**src/rtl/ez8_pkg.sv**
```systemverilog
// rtl/ez8_pkg.sv - shared ez8 definitions: program loader state enum and default frame header
package ez8_pkg;

  localparam logic [7:0] EZ8_HEADER = 8'hA5;

  typedef enum logic [3:0] {
    LDR_IDLE    = 4'd0,
    LDR_ADDR_HI = 4'd1,
    LDR_ADDR_LO = 4'd2,
    LDR_CNT_HI  = 4'd3,
    LDR_CNT_LO  = 4'd4,
    LDR_DATA_HI = 4'd5,
    LDR_DATA_LO = 4'd6,
    LDR_CSUM    = 4'd7,
    LDR_START   = 4'd8,
    LDR_RUN     = 4'd9
  } ldr_state_e;

endpackage

```
**src/rtl/ez8_prog_loader.sv**
```systemverilog
// rtl/ez8_prog_loader.sv - framed byte stream to ez8_cpu instruction-write port loader
//
// Ports:
//   clk, reset_n                 clock, asynchronous active-low reset
//   in_data/in_valid/in_ready    byte stream in (accepted when in_valid && in_ready)
//   instr_writeaddr/_writedata   instruction write address / 16-bit word
//   instr_write_en               one-cycle write strobe
//   cpu_pause, cpu_reset         CPU freeze level and active-high reset pulse
//   done, err                    last frame started the CPU / last frame failed checksum
module ez8_prog_loader
  import ez8_pkg::*;
#(
  parameter int          ADDR_WIDTH   = 12,   // must be <= 16
  parameter logic [7:0]  HEADER       = EZ8_HEADER,
  parameter int          RESET_CYCLES = 2     // must be >= 1
) (
  input  logic                  clk,
  input  logic                  reset_n,
  input  logic [7:0]            in_data,
  input  logic                  in_valid,
  output logic                  in_ready,
  output logic [ADDR_WIDTH-1:0] instr_writeaddr,
  output logic [15:0]           instr_writedata,
  output logic                  instr_write_en,
  output logic                  cpu_pause,
  output logic                  cpu_reset,
  output logic                  done,
  output logic                  err
);

  localparam int RCW = (RESET_CYCLES > 1) ? $clog2(RESET_CYCLES) : 1;
  localparam logic [RCW-1:0] RST_LOAD = RCW'(RESET_CYCLES - 1);

  ldr_state_e            state_q;
  logic [ADDR_WIDTH-1:0] addr_q;
  logic [15:0]           data_q;
  logic                  we_q;
  logic                  pause_q;
  logic                  cpu_rst_q;
  logic                  done_q;
  logic                  err_q;
  logic                  ready_q;
  logic [7:0]            hi_q;     // holds the high byte of the current 16-bit field
  logic [15:0]           cnt_q;    // words still to be received
  logic [7:0]            csum_q;   // running XOR of bytes after HEADER
  logic [RCW-1:0]        rcnt_q;   // remaining cpu_reset cycles minus one

  logic        accept;
  logic [15:0] word;

  assign accept = in_valid && ready_q;
  assign word   = {hi_q, in_data};

  always_ff @(posedge clk or negedge reset_n) begin
    if (!reset_n) begin
      state_q   <= LDR_IDLE;
      addr_q    <= '0;
      data_q    <= '0;
      we_q      <= 1'b0;
      pause_q   <= 1'b1;
      cpu_rst_q <= 1'b0;
      done_q    <= 1'b0;
      err_q     <= 1'b0;
      ready_q   <= 1'b1;
      hi_q      <= '0;
      cnt_q     <= '0;
      csum_q    <= '0;
      rcnt_q    <= '0;
    end else begin
      we_q <= 1'b0;
      // Advance the address once the strobe cycle has presented it; wraps naturally.
      if (we_q) addr_q <= addr_q + 1'b1;

      case (state_q)
        LDR_IDLE, LDR_RUN: begin
          if (accept && in_data == HEADER) begin
            state_q <= LDR_ADDR_HI;
            pause_q <= 1'b1;
            done_q  <= 1'b0;
            err_q   <= 1'b0;
            csum_q  <= '0;
          end
        end
        LDR_ADDR_HI: if (accept) begin
          hi_q    <= in_data;
          csum_q  <= csum_q ^ in_data;
          state_q <= LDR_ADDR_LO;
        end
        LDR_ADDR_LO: if (accept) begin
          addr_q  <= word[ADDR_WIDTH-1:0];
          csum_q  <= csum_q ^ in_data;
          state_q <= LDR_CNT_HI;
        end
        LDR_CNT_HI: if (accept) begin
          hi_q    <= in_data;
          csum_q  <= csum_q ^ in_data;
          state_q <= LDR_CNT_LO;
        end
        LDR_CNT_LO: if (accept) begin
          cnt_q   <= word;
          csum_q  <= csum_q ^ in_data;
          state_q <= (word == 16'd0) ? LDR_CSUM : LDR_DATA_HI;
        end
        LDR_DATA_HI: if (accept) begin
          hi_q    <= in_data;
          csum_q  <= csum_q ^ in_data;
          state_q <= LDR_DATA_LO;
        end
        LDR_DATA_LO: if (accept) begin
          data_q  <= word;
          we_q    <= 1'b1;
          cnt_q   <= cnt_q - 16'd1;
          csum_q  <= csum_q ^ in_data;
          state_q <= (cnt_q == 16'd1) ? LDR_CSUM : LDR_DATA_HI;
        end
        LDR_CSUM: if (accept) begin
          if (in_data == csum_q) begin
            state_q   <= LDR_START;
            pause_q   <= 1'b0;
            cpu_rst_q <= 1'b1;
            ready_q   <= 1'b0;
            rcnt_q    <= RST_LOAD;
          end else begin
            // Words already written stay written; CPU remains frozen.
            err_q   <= 1'b1;
            state_q <= LDR_IDLE;
          end
        end
        LDR_START: begin
          if (rcnt_q == '0) begin
            cpu_rst_q <= 1'b0;
            done_q    <= 1'b1;
            ready_q   <= 1'b1;
            state_q   <= LDR_RUN;
          end else begin
            rcnt_q <= rcnt_q - 1'b1;
          end
        end
        default: state_q <= LDR_IDLE;
      endcase
    end
  end

  assign in_ready        = ready_q;
  assign instr_writeaddr = addr_q;
  assign instr_writedata = data_q;
  assign instr_write_en  = we_q;
  assign cpu_pause       = pause_q;
  assign cpu_reset       = cpu_rst_q;
  assign done            = done_q;
  assign err             = err_q;

endmodule
```
**config.mk**
```make
export PLATFORM = asap7
export DESIGN_NAME = ez8_prog_loader
export DESIGN_NICKNAME = d
export VERILOG_FILES = /design/src/rtl/ez8_pkg.sv /design/src/rtl/ez8_prog_loader.sv
export SDC_FILE = /design/constraint.sdc
export NUM_CORES = 1
export LEC_CHECK = 0
export BUFFER_PORTS_ARGS = -buffer_cell BUFx4_ASAP7_75t_R
export CAP_MARGIN = 20
export CORE_UTILIZATION = 60
export CORNER = BC
export DETAILED_ROUTE_END_ITERATION = 16
export GPL_TIMING_DRIVEN = 1
export PLACE_DENSITY = 0.82
export SYNTH_ARGS = -nofsm -noshare
export SYNTH_HDL_FRONTEND = slang
export SYNTH_SLANG_ARGS = --single-unit
```
**constraint.sdc**
```tcl
# times in ps, capacitances in fF
create_clock -name clk -period 490 [get_ports clk]
set_input_delay 49 -clock clk [delete_from_list [all_inputs] [get_ports clk]]
set_output_delay 49 -clock clk [all_outputs]
set_load 2 [all_outputs]
```
==> run summary, run 1 <==
status - completed
Cells after Synth - 430
synthesized cell area - 58.74 sq um
RSZ-0062 raised after global routing - false
syn_area_per_cell - 0.1366 sq um
Pwr Total - 272.3 uW
nature of the critical path startpoint - flop
hold_buf cts - 0
Setup Skew - 4.374 ps
DP HPWL - 851.7 um
GR Util All Layers - 10.93%
Synth Register Bits - 71
Die Y - 11.89 um
CTS H-Tree Depth - 3
Detailed Route WL - 1204 um
CP peak stage delay - 73 ps
first-pass GRT wire length - 1956 um
aggregate global routing overflow - 0
share of cells above drive strength 1 - 22.62%
total of max-cap violations - 0
WL/cell - 1.984 um
Sink Count - 71
CTS root buf - BUFx2
Buf+Inv Stages, Crit Path - 1
yosys warns - 1
Reg2Reg Depth - 6
vias in the first global route - 4019
P_leak - 0.03740 uW
cell taking the most area after synthesis - DFFASRHQNx1
cell at the slowest stage of the critical path - DFFASRHQNx1
Filler cells - 525
die span in x - 11.89 um
slew margin rel. - 45.41%
Final Max Slew Viols - 0
post-CTS sizing - 0
largest delay contributor family on the critical path - simple AND/OR/NAND/NOR gates
sequential fraction of the synthesis area - 45.82%
Placement Rows - 36
top cell type's share of synthesized area - 45.82%
insertion delay to the later sink of the worst-skew pair - 47 ps
Area Growth Syn to Fin - 15.41%
Setup Buffers After CTS - 0
worst min-delay path class - in -> async
slew at the pin with the worst max-slew slack - 174.7 ps
most frequent CP cell - NAND2x1
I/O Buffers - 44
Period Utilization, post-route - 56.03%
Max clock buf depth - 2
final setup fails - 0
largest net degree at the start of global routing - 72
reg2reg end - instr_writedata[10]
Hold Vio Cnt, Final - 0
Diodes inserted - 0
most frequent cells in the layout - DFFASRHQNx1 (71), TIEHIx1 (71), INVx1 (63)
top post-synthesis cells by area - DFFASRHQNx1 (46%), AO21x1 (8.5%), INVx1 (4.7%)
routability cong. - 0.5585
clock-pin transition on the worst setup and hold timing paths - 25 ps
critical path type - reg -> reg
Num CTS Buffers - 9
via/cell ratio - 7.323
CP Data Arrival Time - 308 ps
1st-pass router iterations - 4
num ports - 45
CTS tree - done
Iteration-0 DRC Markers - 93
Initial Util - 61.49%
Vias - 4445
synth unique cells - 34
CP max FO - 24
Worst EP required - 524 ps
Fmax - 3.642 GHz
fin nets - 542
R2R setup slack - 215 ps
cell area power density - 4017 mW/mm^2
full die area - 141.5 sq um
core area - 95.53 sq um
Tmin final - 274.6 ps
CP Capture Type - flop
Remaining DRCs - 0
CP Cell Sequence - NOR2x1, AND2x2, NAND2x1, INVx1, NAND2x1, OA21x2
worst vdd ir - 1.312 mV
DRT antenna net count - 0
TNS Setup - 0 ps
worst reg2reg startpoint - state_q[2]
[report_power, final]
group / switching, uW / internal, uW
clock network: 81.0 / 33.9
registers: 0 / 137
logic: 15.4 / 5.23
[flip-flops by register name, summed over array words and instances, names as in the netlist, 4 cells and up]
| register | count |
|---|---|
| cnt_q | 16 |
| instr_writedata | 16 |
| instr_writeaddr | 12 |
| csum_q | 8 |
| hi_q | 8 |
| state_q | 4 |
[per-stage QoR]
step | std cells | utilization, % | hold slack [ps] | setup slack, ps | cell area (sq um)
6_report | 607 | 70.97 | 11.30 | 215.4 | 67.80
5_1_grt | 607 | 70.97 | 12.67 | 203.5 | 67.80
4_1_cts | 607 | 70.97 | 23.08 | 219.9 | 67.80
3_5_place_dp | 592 | 69.77 | 38.52 | 225.3 | 66.65
3_3_place_gp | 592 | 69.77 | 38.56 | 231.0 | 66.65
2_1_floorplan | 500 | - | 23.21 | 279.1 | 61.80
[cells in the mapped netlist]
cell         count
AO21x2           1
OR4x2            1
NAND3x1          1
XNOR2x1          3
OR3x1           10
AO32x1          12
AO221x1          4
XNOR2x2          5
OA22x2           1
AO21x1          57
OAI22x1          4
AOI22x1          2
INVx1           63
DFFASRHQNx1     71
NOR2x1          16
AOI21x1         11
NAND2x2          1
XOR2x2           1
AOI211x1         1
NOR3x1           1
OA21x2          26
AO22x1           4
BUFx2           24
AND2x2          21
AND5x1           1
OR5x1            5
NAND2x1         25
OR2x2            3
OAI21x1          5
AND3x1          27
OA211x2          2
TIEHIx1          1
AND4x1          10
OR4x1           10
[metal layers]
layer  track usage (%)  wire length [um]  vias to the layer above
M1                   -                 -                     1605
M5               3.175                32                        0
M2               26.59               400                     2415
M3               21.08               578                      389
M6                   0                 0                        0
M7                   0                 0                        -
M4               3.181               194                       36
[kinds of logic after synthesis]
| kind of cell | synth area share (%) |
|---|---|
| buf+inv | 7.669 |
| compound gates | 23.06 |
| simple gates | 20.85 |
| flops | 45.82 |
| xor+xnor | 2.532 |
| other cells | 0.07446 |
[area by class of cell]
cell class,instances,area (sq um),share of cell area (%)
Clock buffer,10,0.7290,1.075
Clock inverter,5,0.4228,0.6237
Inverter,63,2.756,4.065
Multi-Input combinational cell,271,27.28,40.24
Sequential cell,71,26.91,39.70
Tap cell,72,2.100,3.097
Tie cell,71,3.106,4.581
Timing Repair Buffer,44,4.491,6.624
[how the worst max path moves through the flow]
stage	startpoint	endpoint	cells past startpoint
2_1_floorplan	instr_write_en	instr_writeaddr[11]	5
3_3_place_gp	state_q[2]	instr_writedata[10]	6
3_5_place_dp	state_q[2]	instr_writedata[10]	6
4_1_cts	state_q[2]	instr_writedata[10]	6
5_1_grt	state_q[2]	instr_writedata[10]	6
6_report	state_q[2]	instr_writedata[10]	6
[worst reg2reg max path: stages, from the launching register on]
cell and delay, ps:
DFFASRHQNx1 73, NOR2x1 31, AND2x2 44, NAND2x1 54
INVx1 29, NAND2x1 13, OA21x2 17
Note: power is estimated with default switching activity, not from simulation.
==> inputs of run 2 (changes only) <==
Settings changed: CORE_UTILIZATION 60 to 54, PLACE_DENSITY 0.82 to 0.78.
Clock period 490 ps to 230 ps, I/O delays scaled along.
==> run 2 against run 1 <==
Against the previous run:
- power is 130% higher
- clock power grew to 2.5 times the previous value
- fmax is 30% higher
- combinational power is 130% higher
- sequential share of layout area is 1.4 points lower
- critical path depth is 1 lower
- non-clock buffer count is 25 higher
- critical path type unchanged
- global-route usage is 0.96 points lower
- critical endpoint is now instr_writeaddr[11]
==> run summary, run 2 (same netlist as run 1, synthesis figures left out) <==
status - completed (unchanged)
aggregate global routing overflow - 0 (unchanged)
num ports - 45 (unchanged)
gr busiest metal - M2 (unchanged)
CTS root buf - BUFx2 (unchanged)
dpl cell area - 68.22 sq um (was 66.65 sq um)
most frequent cells in the layout - DFFASRHQNx1 (71), TIEHIx1 (71), INVx1 (63) (unchanged)
fin util - 66.13% (was 70.97%)
CP Cell Sequence - OR5x1, OR4x2, OR5x1, XNOR2x1, AO21x2 (was NOR2x1, AND2x2, NAND2x1, INVx1, NAND2x1, OA21x2)
post-route cell area - 70.35 sq um (was 67.80 sq um)
Setup Buffers After CTS - 0 (unchanged)
worst reg2reg startpoint - instr_write_en (was state_q[2])
CTS H-Tree Depth - 3 (unchanged)
total of max-cap violations - 0 (unchanged)
TNS Setup - 0 ps (unchanged)
CP Data Arrival Time - 247 ps (was 308 ps)
core area - 106.4 sq um (was 95.53 sq um)
die span in x - 12.43 um (was 11.89 um)
RSZ-0062 raised after global routing - false (unchanged)
Worst Hold Endpoint - instr_writedata[7]
CP peak stage delay - 54 ps (was 73 ps)
Tmin final - 211.8 ps (was 274.6 ps)
largest delay contributor family on the critical path - simple AND/OR/NAND/NOR gates (unchanged)
critical path type - reg -> reg (unchanged)
insertion delay to the later sink of the worst-skew pair - 48 ps (was 47 ps)
slew margin rel. - 58.94% (was 45.41%)
GR Layer Usage M2 - 23.27% (was 26.59%)
placed insts - 612 (was 592)
reg2reg end - instr_writeaddr[11] (was instr_writedata[10])
via/cell ratio - 7.063 (was 7.323)
worst vdd ir - 5.894 mV (was 1.312 mV)
share of cells above drive strength 1 - 26.20% (was 22.62%)
1st-pass router iterations - 6 (was 4)
routability cong. - 0.5746 (was 0.5585)
Area Growth Syn to Fin - 19.76% (was 15.41%)
Iteration-0 DRC Markers - 180 (was 93)
CP max FO - 6 (was 24)
Hold Vio Cnt, Final - 0 (unchanged)
DRT antenna net count - 0 (unchanged)
WL/cell - 1.915 um (was 1.984 um)
M4 usage - 3.000% (was 3.181%)
Buf+Inv Stages, Crit Path - 0 (was 1)
worst min-delay path class - in -> reg (was in -> async)
most frequent CP cell - OR5x1 (was NAND2x1)
P_leak - 0.04042 uW (was 0.03740 uW)
Remaining DRCs - 0 (unchanged)
vias in the first global route - 4064 (was 4019)
final setup fails - 0 (unchanged)
CP Capture Type - flop (unchanged)
Fmax - 4.722 GHz (was 3.642 GHz)
GR Layer Usage M3 - 20.47% (was 21.08%)
cell area power density - 8979 mW/mm^2 (was 4017 mW/mm^2)
Die Y - 12.43 um (was 11.89 um)
full die area - 154.5 sq um (was 141.5 sq um)
cell at the slowest stage of the critical path - DFFASRHQNx1 (unchanged)
Worst EP required - 266 ps (was 524 ps)
post-CTS sizing - 0 (unchanged)
Reg2Reg Depth - 5 (was 6)
hold_buf cts - 6 (was 0)
HP Start - in_data[7]
largest net degree at the start of global routing - 57 (was 72)
fin nets - 567 (was 542)
DP HPWL - 884.3 um (was 851.7 um)
slew at the pin with the worst max-slew slack - 131.4 ps (was 174.7 ps)
Placement Rows - 38 (was 36)
Hold Path Cell Cnt - 2
Final Max Slew Viols - 0 (unchanged)
nature of the critical path startpoint - flop (unchanged)
Filler cells - 571 (was 525)
CTS tree - done (unchanged)
Vias - 4499 (was 4445)
GR Util All Layers - 9.968% (was 10.93%)
R2R setup slack - 18 ps (was 215 ps)
Period Utilization, post-route - 92.07% (was 56.03%)
Diodes inserted - 0 (unchanged)
Detailed Route WL - 1220 um (was 1204 um)
clock-pin transition on the worst setup and hold timing paths - 28 ps (was 25 ps)
I/O Buffers - 44 (unchanged)
Setup Skew - 4.012 ps (was 4.374 ps)
Num CTS Buffers - 9 (unchanged)
Max clock buf depth - 2 (unchanged)
first-pass GRT wire length - 1959 um (was 1956 um)
Sink Count - 71 (unchanged)
Finished Layout Cells - 637 (was 607)
Initial Util - 55.22% (was 61.49%)
-- run 2: worst max-delay path by stage --
stage	startpoint	endpoint	slack (ps)	depth (start not counted)
floorplan	instr_write_en	instr_writeaddr[11]	19	5
global placement	instr_write_en	instr_writeaddr[11]	26	5
detailed placement	instr_write_en	instr_writeaddr[11]	22	5
CTS	instr_write_en	instr_writeaddr[11]	19	5
global route	instr_write_en	instr_writeaddr[11]	14	5
finish	instr_write_en	instr_writeaddr[11]	18	5
-- run 2: final cells by class --
cell class / instances / area (sq um) / share of cell area, %
inverter: 63 / 2.756 / 3.917
clock inverter: 4 / 0.3353 / 0.4767
sequential: 71 / 26.91 / 38.26
multi-input combinational: 271 / 27.28 / 38.78
tie: 71 / 3.106 / 4.415
timing repair buffer: 69 / 6.605 / 9.389
clock buffer: 12 / 1.137 / 1.617
tap: 76 / 2.216 / 3.150
-- run 2: worst register-to-register path: stages, from the launching register on --
cell         delay, ps
DFFASRHQNx1         54
OR5x1               39
OR4x2               41
OR5x1               39
XNOR2x1             11
AO21x2              16
-- run 2: power breakdown --
group	internal, uW	switching, uW	total, uW
sequential	291	0	291
clock	118	175	293
combinational	14.1	33.6	47.8
-- run 2: layer usage --
layer	share of wire [%]	up-vias	wire length, um
M6	0	0	0
M1	-	1656	-
M3	51	317	618
M2	35	2490	427
M5	2.0	0	24
M7	0	-	0
M4	12	36	149
-- run 2: metrics by stage --
stage	setup WS [ps]	hold slack (ps)	total power [uW]
3_5_place_dp	22.29	38.54	345.2
3_3_place_gp	25.99	38.60	344.8
2_1_floorplan	19.14	-2.792	325.6
6_report	18.23	3.231	631.7
5_1_grt	13.85	0.4926	649.4
4_1_cts	19.18	0.02268	629.5
